`config.mk`:
```
export PLATFORM = ihp-sg13g2
export DESIGN_NAME = div_seq_ctrl
export DESIGN_NICKNAME = d
export VERILOG_FILES = /design/src/rtl/div_seq_ctrl.sv
export SDC_FILE = /design/constraint.sdc
export NUM_CORES = 1
export LEC_CHECK = 0
export ABC_AREA = 1
export CAP_MARGIN = 0
export CORE_MARGIN = 35
export CORE_UTILIZATION = 51
export CTS_CLUSTER_SIZE = 6
export DETAILED_ROUTE_END_ITERATION = 16
export DONT_BUFFER_PORTS = 1
export GPL_TIMING_DRIVEN = 1
export MAX_ROUTING_LAYER = Metal4
export PLACE_DENSITY = 0.69
export REMOVE_ABC_BUFFERS = 1
export SETUP_SLACK_MARGIN = 0.15
export SYNTH_ARGS = -nofsm -noshare
export SYNTH_HDL_FRONTEND = slang
export SYNTH_SLANG_ARGS = --single-unit
```
`constraint.sdc`:
```
create_clock -name cpu_clk -period 1.2 [get_ports cpu_clk]
set_input_delay 0.24 -clock cpu_clk [delete_from_list [all_inputs] [get_ports cpu_clk]]
set_output_delay 0.24 -clock cpu_clk [all_outputs]
set_load 0.005 [all_outputs]
```
`src/rtl/div_seq_ctrl.sv`:
```
// Sequencer between the EX stage and the iterative divider: accepts one DIV/DIVU at a time,
// launches the divider, holds the result for writeback, and handles divide-by-zero, flush and a done watchdog.
module div_seq_ctrl #(
   parameter int DATA_W  = 32,
   parameter int TAG_W   = 5,
   parameter int TIMEOUT = 40,
   localparam int CNT_W  = $clog2(TIMEOUT + 1)
) (
   input  logic              cpu_clk,
   input  logic              cpu_rstn,
   input  logic              req_valid,
   output logic              req_ready,
   input  logic              req_signed,
   input  logic [DATA_W-1:0] req_dividend,
   input  logic [DATA_W-1:0] req_divisor,
   input  logic [TAG_W-1:0]  req_tag,
   input  logic              flush,
   output logic              resp_valid,
   input  logic              resp_ready,
   output logic [DATA_W-1:0] resp_quot,
   output logic [DATA_W-1:0] resp_rem,
   output logic [TAG_W-1:0]  resp_tag,
   output logic              busy,
   output logic              err_timeout,
   output logic              div_start,
   output logic              div_signed,
   output logic [DATA_W-1:0] div_dividend,
   output logic [DATA_W-1:0] div_divisor,
   input  logic              div_done,
   input  logic [DATA_W-1:0] div_quot,
   input  logic [DATA_W-1:0] div_rem
);

   typedef enum logic [2:0] {
      ST_IDLE   = 3'd0,
      ST_LAUNCH = 3'd1,
      ST_WAIT   = 3'd2,
      ST_DRAIN  = 3'd3,
      ST_RESP   = 3'd4
   } state_t;

   state_t              state_q, state_d;
   logic [DATA_W-1:0]   dividend_q, dividend_d;
   logic [DATA_W-1:0]   divisor_q, divisor_d;
   logic                signed_q, signed_d;
   logic [TAG_W-1:0]    tag_q, tag_d;
   logic [DATA_W-1:0]   quot_q, quot_d;
   logic [DATA_W-1:0]   rem_q, rem_d;
   logic [CNT_W-1:0]    cnt_q, cnt_d;
   logic                err_q, err_d;
   logic                ready_q, ready_d;
   logic                busy_q, busy_d;
   logic                rvalid_q, rvalid_d;
   logic                wdog_hit_s;

   assign wdog_hit_s = (cnt_q == CNT_W'(TIMEOUT));

   // Next-state, operand/result capture and watchdog logic
   always_comb begin
      state_d    = state_q;
      dividend_d = dividend_q;
      divisor_d  = divisor_q;
      signed_d   = signed_q;
      tag_d      = tag_q;
      quot_d     = quot_q;
      rem_d      = rem_q;
      cnt_d      = cnt_q;
      err_d      = err_q;
      case (state_q)
         ST_IDLE: begin
            if (req_valid && !flush) begin
               dividend_d = req_dividend;
               divisor_d  = req_divisor;
               signed_d   = req_signed;
               tag_d      = req_tag;
               // Divide-by-zero never reaches the divider; result is architecturally fixed
               if (req_divisor == {DATA_W{1'b0}}) begin
                  quot_d  = {DATA_W{1'b1}};
                  rem_d   = req_dividend;
                  state_d = ST_RESP;
               end else begin
                  state_d = ST_LAUNCH;
               end
            end else begin
               state_d = ST_IDLE;
            end
         end
         ST_LAUNCH: begin
            if (flush) begin
               state_d = ST_IDLE;
            end else begin
               cnt_d   = {CNT_W{1'b0}};
               state_d = ST_WAIT;
            end
         end
         ST_WAIT: begin
            if (div_done) begin
               if (flush) begin
                  state_d = ST_IDLE;
               end else begin
                  quot_d  = div_quot;
                  rem_d   = div_rem;
                  state_d = ST_RESP;
               end
            end else if (flush) begin
               cnt_d   = cnt_q + CNT_W'(1);
               state_d = ST_DRAIN;
            end else if (wdog_hit_s) begin
               err_d   = 1'b1;
               state_d = ST_IDLE;
            end else begin
               cnt_d = cnt_q + CNT_W'(1);
            end
         end
         ST_DRAIN: begin
            // The divider cannot be aborted, so its late completion is swallowed here
            if (div_done) begin
               state_d = ST_IDLE;
            end else if (wdog_hit_s) begin
               err_d   = 1'b1;
               state_d = ST_IDLE;
            end else begin
               cnt_d = cnt_q + CNT_W'(1);
            end
         end
         ST_RESP: begin
            if (flush || resp_ready) begin
               state_d = ST_IDLE;
            end else begin
               state_d = ST_RESP;
            end
         end
         default: begin
            state_d = ST_IDLE;
         end
      endcase
   end

   // Status outputs are registered from the next state so they line up with state_q
   always_comb begin
      ready_d  = (state_d == ST_IDLE);
      busy_d   = (state_d != ST_IDLE);
      rvalid_d = (state_d == ST_RESP);
   end

   // State, datapath and status registers
   always_ff @(posedge cpu_clk or negedge cpu_rstn) begin
      if (!cpu_rstn) begin
         state_q    <= ST_IDLE;
         dividend_q <= {DATA_W{1'b0}};
         divisor_q  <= {DATA_W{1'b0}};
         signed_q   <= 1'b0;
         tag_q      <= {TAG_W{1'b0}};
         quot_q     <= {DATA_W{1'b0}};
         rem_q      <= {DATA_W{1'b0}};
         cnt_q      <= {CNT_W{1'b0}};
         err_q      <= 1'b0;
         ready_q    <= 1'b1;
         busy_q     <= 1'b0;
         rvalid_q   <= 1'b0;
      end else begin
         state_q    <= state_d;
         dividend_q <= dividend_d;
         divisor_q  <= divisor_d;
         signed_q   <= signed_d;
         tag_q      <= tag_d;
         quot_q     <= quot_d;
         rem_q      <= rem_d;
         cnt_q      <= cnt_d;
         err_q      <= err_d;
         ready_q    <= ready_d;
         busy_q     <= busy_d;
         rvalid_q   <= rvalid_d;
      end
   end

   // A flush in the launch cycle must keep the divider from ever starting
   assign div_start    = (state_q == ST_LAUNCH) && !flush;
   assign req_ready    = ready_q;
   assign busy         = busy_q;
   assign resp_valid   = rvalid_q;
   assign resp_quot    = quot_q;
   assign resp_rem     = rem_q;
   assign resp_tag     = tag_q;
   assign err_timeout  = err_q;
   assign div_signed   = signed_q;
   assign div_dividend = dividend_q;
   assign div_divisor  = divisor_q;

endmodule

```
==> flow_summary.toml, run 1 <==
[power]
seqPwrFrac_pct = 56.4
p_comb_share_pct = 13.4
power_switching_mw = 4.22
pwr-share-clk_pct = 30.2
leakagePower_nw = 660
power_mw = 18.9
power_density_mw_per_mm2 = 1130
swShare_pct = 22.3
p_int_mw = 14.7
ir_worst_vdd_mv = 10.5

[critical_path]
crit_path_start_kind = "flop"
path_max_fanout = 4
end_kind = "output port"
worstPathArrival_ns = 0.94
required_ns = 0.96
reg2reg_slack_ns = 0.03
crit_type = "reg -> out"

[cells_and_area]
drive_gt1_share_pct = 25.9
nets = 1048
syn2layout_area_growth_pct = 30.5
fin_area_mm2 = 0.0167
antenna_cells = 0
fill_cells = 1052
layout.cells.non_filler = 920

[timing]
timing.final.crit_share_pct = 98.5
timing.hold.ws_ns = -0.0103
fin_worst_skew_ns = 0.00778
rsz0062_at_grt = "true"
setup_tns_ns = 0
post-route-min-period_ns = 1.18
fmax_ghz = 0.846
hold_viol_final = 2
relSlewSlack_pct = 89.2
final-setup-viol-count = 0
worst_pin_slew_ns = 0.270
drv_fanout = 1
slew_viol_final = 0
worst_slack_ns = 0.0182

[place]
place_ws_ns = -0.0368
port_buffers = 0
dpl_cell_area_mm2 = 0.0131
routabilityCongestion = 0.775
dp_cells = 759
hpwl_mm = 26.4

[global_route]
grt_usage_pct = 11.9
antenna_found_initial = 0
grt_pass1_vias = 5728
grt_pass1_wl_mm = 48.6
gr-total-overflow = 0
grt_max_degree = 147

[yosys]
syn_area_per_cell_um2 = 18.0
yosys_most_used_dff = "dfrbpq_1"
synth_common_cells = "nand2_1 (149), dfrbpq_1 (146), o21ai_1 (70), nand2_2 (66), nand3_1 (66)"
synthCells = 710
seq_area_frac_synth_pct = 56.0
synth-seq-cells = 146
synth_area_leaders = "dfrbpq_1 (56%), nand2_1 (8.5%), nand2_2 (5.6%)"
synth.cell_area_mm2 = 0.0128
yosysWarnings = 1
yosys.area.top_type_share_pct = 56.0
yosys.area.top_type = "dfrbpq_1"
yosysMostFrequentCell = "nand2_1"
synth.distinct_cells = 26

[floorplan]
initial_utilization_pct = 52.2
rows = 41
chipWidth_um = 228
num_tap_cells = 0
io_pins = 279
core-area_mm2 = 0.0245
die_height_um = 228
dieArea_mm2 = 0.0521

[clock_network]
cts_sinks = 146
htree_num_levels = 5
cts_buffers = 49
cts_tree = "done"
clk_path_buf_depth = 3
clock-root-buffer = "buf_8"
clk_pin_slew_ns = 0.03
clock_latency_ns = 0.37

[detailed_routing]
metal4_length_um = 706
drtPass1Iterations = 4
drt-total-wl_mm = 35.7
viasPerCell = 6.12
wl_per_cell_um = 38.8
postRouteAntennaNets = 0
drtIter0Drc = 398
wl_metal2_mm = 17.9
dr_wl_metal3_mm = 17.0
dr_total_vias = 5631
drc_errors = 0

[outcome]
status = "finished, violations left"
violations = "negative hold slack, max-fanout violations"

[worst_hold_path]
hp-class = "in -> async"

[flow_run]
drv_cap = 0
worst max-delay path: stages (launching register included):
cell,delay [ns]
dfrbpq_2,0.19
buf_1,0.09
nor4_2,0.16
buf_2,0.14
registers in the layout, indices dropped and copies added, names as in the netlist:
| signal | count |
|---|---|
| busy | 1 |
| cnt_q | 6 |
| div_dividend | 32 |
| div_divisor | 32 |
| div_signed | 1 |
| err_timeout | 1 |
| req_ready | 1 |
| resp_quot | 32 |
| resp_rem | 32 |
| resp_tag | 5 |
| resp_valid | 1 |
| state_q | 2 |
worst paths after layout:
| check | depth (start not counted) | to | from |
|---|---|---|---|
| worst max-delay path | 3 | div_start | resp_valid |
| worst max register to register | 13 | cnt_q[5] | state_q[1] |
| worst min register to register | 2 | div_dividend[20] | div_dividend[20] |
| min in group cpu_clk | 2 | div_dividend[10] | req_dividend[10] |
| max in group asynchronous | 0 | resp_rem[4] | cpu_rstn |
| worst min-delay path | 0 | div_dividend[3] | cpu_rstn |
logic make-up after synthesis:
logic type,share of synthesized area [%]
AND/OR/NAND/NOR,24.2
flip-flops,56.0
buffers and inverters,9.11
AO/OA/AOI/OAI,5.35
multiplexers,5.39
metrics by stage:
step	hold slack, ns	utilization (%)
finish	-0.0103	68.1
global placement	0.306	53.5
detailed placement	0.315	53.5
global route	0.00171	68.1
CTS	0.00151	65.7
floorplan	0.267	-
placed cells by master, fill, tap and decap left out, types with 15 or more instances in the layout:
cell / synthesis / layout
inv_1: 45 / 57
nand2_2: 66 / 74
o21ai_1: 70 / 70
nor2_1: 20 / 15
nand3_1: 66 / 66
buf_4: 14 / 18
buf_8: 10 / 73
nor2_2: 11 / 16
nand2_1: 149 / 141
buf_1: 1 / 41
buf_2: 12 / 19
mux2_1: 38 / 38
dlygate4sd3_1: 0 / 64
buf_16: 7 / 25
nand2b_1: 36 / 36
dfrbpq_1: 146 / 144
layer usage:
metal   part of all wire, %  GRT usage [%]  up-vias
Metal2                   50           20.1     2689
Metal1                    -              -     2814
Metal4                  2.0        0.00831        0
Metal5                    0              -        -
Metal3                   48           14.8      128
power by group through the flow:
stage / Clock [mW] / Combinational [mW] / Sequential (mW)
after detailed placement: 0 / 2.04 / 10.7
final: 5.71 / 2.53 / 10.7
after floorplan: 0 / 1.55 / 9.90
after global placement: 0 / 1.92 / 10.7
after global routing: 6.01 / 2.76 / 10.9
after CTS: 5.76 / 2.29 / 10.7
layout make-up:
class	instances	area, um^2	area share [%]
inverter	51	296	1.77
timing repair buffer	191	3130	18.8
multi-input combinational	469	4520	27.1
clock buffer	49	1500	9.02
clock inverter	14	76.2	0.457
sequential	146	7160	42.9
repair_timing:
action                                 4_1_cts  5_1_grt
endpoints found under the hold margin       64        0
setup endpoints to repair                  117      125
setup buffers                               19       15
hold buffers                                64        0
gates resized for setup                     44       61
pin swaps                                    8       17
Note: power is estimated with default switching activity, not from simulation.
==> run 2: changes to the inputs <==
- CORE_MARGIN: 35 -> default
==> flow_summary.toml, run 2 (same netlist as run 1, synthesis figures left out) <==
[outcome]
status = "finished, violations left"
violations = "negative hold slack, max-fanout violations, negative setup slack"

[detailed_routing]
drtIter0Drc = 352
postRouteAntennaNets = 0
wl_per_cell_um = 33.3
drc_errors = 0
drt-total-wl_mm = 31.0
drtPass1Iterations = 4
dr_total_vias = 5698
viasPerCell = 6.13

[worst_hold_path]
hp-class = "in -> async"

[cells_and_area]
layout_commonest_cell = "dfrbpq_1"
drive_gt1_share_pct = 29.7
antenna_cells = 0
layout.cells.non_filler = 930
final_cell_mix = "dfrbpq_1 (143), nand2_2 (112), nand2_1 (103)"
syn2layout_area_growth_pct = 36.3
nets = 1058
final_core_util_pct = 71.2

[global_route]
gr-total-overflow = 0
grt_pass1_vias = 5735
grt_max_degree = 147
grt_usage_pct = 14.1
grt_pass1_wl_mm = 43.0
antenna_found_initial = 0

[floorplan]
die_height_um = 193
rows = 41
initial_utilization_pct = 52.2
chipWidth_um = 193
io_pins = 279
num_tap_cells = 0
core-area_mm2 = 0.0245
dieArea_mm2 = 0.0374

[clock_network]
cts_tree = "done"
htree_num_levels = 5
clock_latency_ns = 0.37
cts_buffers = 49
clock-root-buffer = "buf_8"
cts_sinks = 146
clk_pin_slew_ns = 0.03
clk_path_buf_depth = 3

[timing]
timing.hold.ws_ns = -0.0106
fin_worst_skew_ns = 0.00566
drv_fanout = 2
worst_slack_ns = -0.0374
fmax_ghz = 0.808
hold_viol_final = 1
post-route-min-period_ns = 1.24
relSlewSlack_pct = 89.0
final-setup-viol-count = 29
slew_viol_final = 0
worst_pin_slew_ns = 0.277
rsz0062_at_grt = "true"
timing.final.crit_share_pct = 103

[place]
routabilityCongestion = 0.745
port_buffers = 0
hpwl_mm = 21.0
dp_cells = 752

[critical_path]
required_ns = 0.96
end_kind = "output port"
crit_type = "reg -> out"
crit_path_start_kind = "flop"
worstPathArrival_ns = 1.00
path_max_fanout = 2

[power]
power_density_mw_per_mm2 = 1090
leakagePower_nw = 639
ir_worst_vdd_mv = 26.3
power_mw = 19.0

[flow_run]
drv_cap = 0
[run 2: cell count changes in the layout (fill, tap and decap cells not counted), moves of 2 or more]
cell           previous run  this run
buf_4                    18        11
buf_1                    41        49
nand2_2                  74       112
dlygate4sd3_1            64        66
buf_16                   25        47
buf_2                    19        21
buf_8                    73        56
nand2_1                 141       103
[run 2: path summary, 6_finish.rpt]
kind	start	to	slack, ns	depth (start not counted)
max	state_q[1]	div_start	-0.04	4
min	cpu_rstn	resp_quot[13]	-0.01	0
max reg2reg	state_q[1]	cnt_q[2]	-0.03	12
min reg2reg	div_dividend[28]	div_dividend[28]	0.30	2
max in group asynchronous	cpu_rstn	resp_quot[7]	0.58	1
min in group cpu_clk	req_dividend[17]	div_dividend[17]	0.01	2
[run 2: layer usage]
metal   GRT usage (%)  part of all wire, %  wire length [um]
Metal5              -                    0                 0
Metal4          0.202                  2.7               823
Metal3           16.9                   44             13700
Metal2           24.5                   53             16400
[run 2: final cells by class]
class                   instances  area [um^2]
repair buffers                201         3730
fillers                       990         7050
inverters                      51          294
clock inverters                14         76.2
multi-input cells             469         4660
clock buffers                  49         1500
flip-flops and latches        146         7160
[run 2: worst max-delay path, cell delays in order (launching register included)]
cell      delay (ns)
dfrbpq_2        0.19
buf_8           0.08
nor4_2          0.16
buf_1           0.10
buf_2           0.09
[run 2: power by group]
group / total [mW] / switching (mW) / internal (mW)
Sequential: 10.5 / 1.17 / 9.29
Clock: 5.73 / 1.74 / 3.98
Combinational: 2.83 / 1.21 / 1.62
[run 2: timing repair]
item,4_1_cts,5_1_grt
hold buffers,62,4
resized for setup,70,116
pin swaps,13,27
hold endpoints to repair,62,13
endpoints found under the setup margin,110,121
setup buffers,32,17
[run 2: stage by stage]
| stage | hold slack (ns) | setup slack [ns] | area, um^2 | TNS [ns] |
|---|---|---|---|---|
| after floorplan | 0.267 | -2.55 | 11900 | -261.51 |
| after global placement | 0.299 | -0.0260 | 12900 | -0.432 |
| after detailed placement | 0.300 | -0.0493 | 12900 | -1.51 |
| after CTS | 0.000654 | 0.0389 | 16300 | 0 |
| after global routing | 0.000894 | -0.108 | 17400 | -5.60 |
| final | -0.0106 | -0.0374 | 17400 | -0.239 |
==> run 3: changes to the inputs <==
- PLACE_DENSITY: 0.69 -> 0.78
- SETUP_SLACK_MARGIN: 0.15 -> default
==> flow_summary.toml, run 3 (same netlist as run 1, synthesis figures left out) <==
[critical_path]
worstPathArrival_ns = 1.41
crit_path_start_kind = "flop"
crit_family = "buffers and inverters"
cp_cell_sequence = "inv_2, nor2_2, inv_2, nor2_2, buf_8, buf_4, buf_4, nand2_1, o21ai_1, nand2_2, nand2_1"
required_ns = 1.44
cpPeakStageDelay_ns = 0.19
timing.critical_path.buf_inv = 5
crit_type = "reg -> reg"
end_kind = "flop"
path_max_fanout = 7
critPathSlowestCell = "dfrbpq_2"

[place]
routabilityCongestion = 0.763
port_buffers = 0
place_ws_ns = -0.230
hpwl_mm = 21.5

[timing]
relSlewSlack_pct = 93.0
timing.final.crit_share_pct = 97.6
fmax_ghz = 0.854
drv_fanout = 1
worst_slack_ns = 0.0292
final-setup-viol-count = 0
slew_viol_final = 0
rsz0062_at_grt = "true"
timing.hold.ws_ns = -0.00841
hold_viol_final = 3
fin_worst_skew_ns = 0.00381
setup_tns_ns = 0
worst_pin_slew_ns = 0.177
post-route-min-period_ns = 1.17

[clock_network]
clk_pin_slew_ns = 0.03
clock-root-buffer = "buf_8"
clock_latency_ns = 0.36
cts_tree = "done"
htree_num_levels = 5
clk_path_buf_depth = 3
cts_buffers = 49
cts_sinks = 146

[floorplan]
io_pins = 279
chipWidth_um = 193
num_tap_cells = 0
initial_utilization_pct = 52.2
die_height_um = 193
core-area_mm2 = 0.0245
rows = 41
dieArea_mm2 = 0.0374

[detailed_routing]
drtIter0Drc = 259
dr_total_vias = 5588
drc_errors = 0
drt-total-wl_mm = 30.4
wl_per_cell_um = 34.0
viasPerCell = 6.26
drtPass1Iterations = 4
postRouteAntennaNets = 0

[cells_and_area]
antenna_cells = 0
multi_input_area_mm2 = 0.00447
drive_gt1_share_pct = 22.2
layout_commonest_cell = "nand2_1"
fill_cells = 1129
final_cell_mix = "nand2_1 (149), dfrbpq_1 (143), o21ai_1 (70)"
nets = 1020
seq_area_mm2 = 0.00716
syn2layout_area_growth_pct = 23.5

[global_route]
grt_use_metal3_pct = 17.2
grt_usage_pct = 14.1
busiest_layer = "Metal2"
grt_pass1_wl_mm = 43.1
grtUsagemetal2_pct = 24.0
grt.metal4_usage_pct = 0.262
grt_max_degree = 147
grt_pass1_vias = 5709
antenna_found_initial = 0
gr-total-overflow = 0

[outcome]
status = "finished, violations left"
violations = "negative hold slack, max-fanout violations"

[power]
leakagePower_nw = 692
power_density_mw_per_mm2 = 1170
ir_worst_vdd_mv = 15.5

[flow_run]
drv_cap = 0

[worst_hold_path]
hp-class = "in -> async"
==> run 3: cell types whose count changed in the layout (fill, tap and decap cells not counted), moves of 2 or more <==
cell / before / now
nor2_1: 16 / 19
nor2_2: 15 / 12
nand2_2: 112 / 66
buf_4: 11 / 14
dlygate4sd3_1: 66 / 59
buf_1: 49 / 45
buf_8: 56 / 59
buf_16: 47 / 16
a21oi_1: 2 / 4
nand2_1: 103 / 149
a21oi_2: 2 / 0
buf_2: 21 / 19
==> run 3: stage by stage <==
step / hold slack (ns) / std cells / utilization, % / instance area [um^2] / total power, mW
floorplan: 0.267 / 666 / - / 11900 / 11.5
global placement: 0.296 / 753 / 52.9 / 12900 / 12.3
detailed placement: 0.299 / 758 / 53.0 / 13000 / 12.5
CTS: 0.0000479 / 876 / 63.2 / 15500 / 18.4
global route: 0.000459 / 892 / 64.5 / 15800 / 19.2
finish: -0.00841 / 892 / 64.5 / 15800 / 18.5
==> run 3: worst paths after layout <==
kind                                        from               end  slack, ns  depth (start not counted)
worst max-delay path                  state_q[1]      resp_rem[19]       0.03                         11
worst min-delay path                    cpu_rstn     resp_quot[14]     -0.008                          0
worst max register to register        state_q[1]      resp_rem[19]       0.03                         11
worst min register to register  div_dividend[21]  div_dividend[21]       0.31                          2
max in group asynchronous               cpu_rstn   div_divisor[26]       1.06                          0
min in group cpu_clk            req_dividend[12]  div_dividend[12]       0.02                          2
==> run 3: area by class of cell <==
cell class	count	area share (%)
clock inverters	14	0.483
flip-flops and latches	146	45.3
inverters	51	1.85
clock buffers	49	9.53
repair buffers	163	14.4
multi-input cells	469	28.3
==> run 3: metal layers <==
metal / vias to the layer above / wire length, um
Metal1: 2760 / -
Metal2: 2668 / 15500
Metal3: 160 / 13900
Metal4: 0 / 945
Metal5: - / 0
==> run 3: power breakdown <==
part | total, mW | switching [mW] | internal, mW
clock | 5.71 | 1.73 | 3.98
sequential | 10.5 | 1.18 | 9.29
combinational | 2.28 | 1.07 | 1.21
total | 18.5 | 3.98 | 14.5
==> run 3: what timing repair did <==
action,in CTS,in global routing
hold buffers,51,8
gates resized for setup,7,30
pin swaps,2,8
setup buffers,4,8
endpoints found under the setup margin,35,86
hold endpoints to repair,51,8
gates cloned,0,0
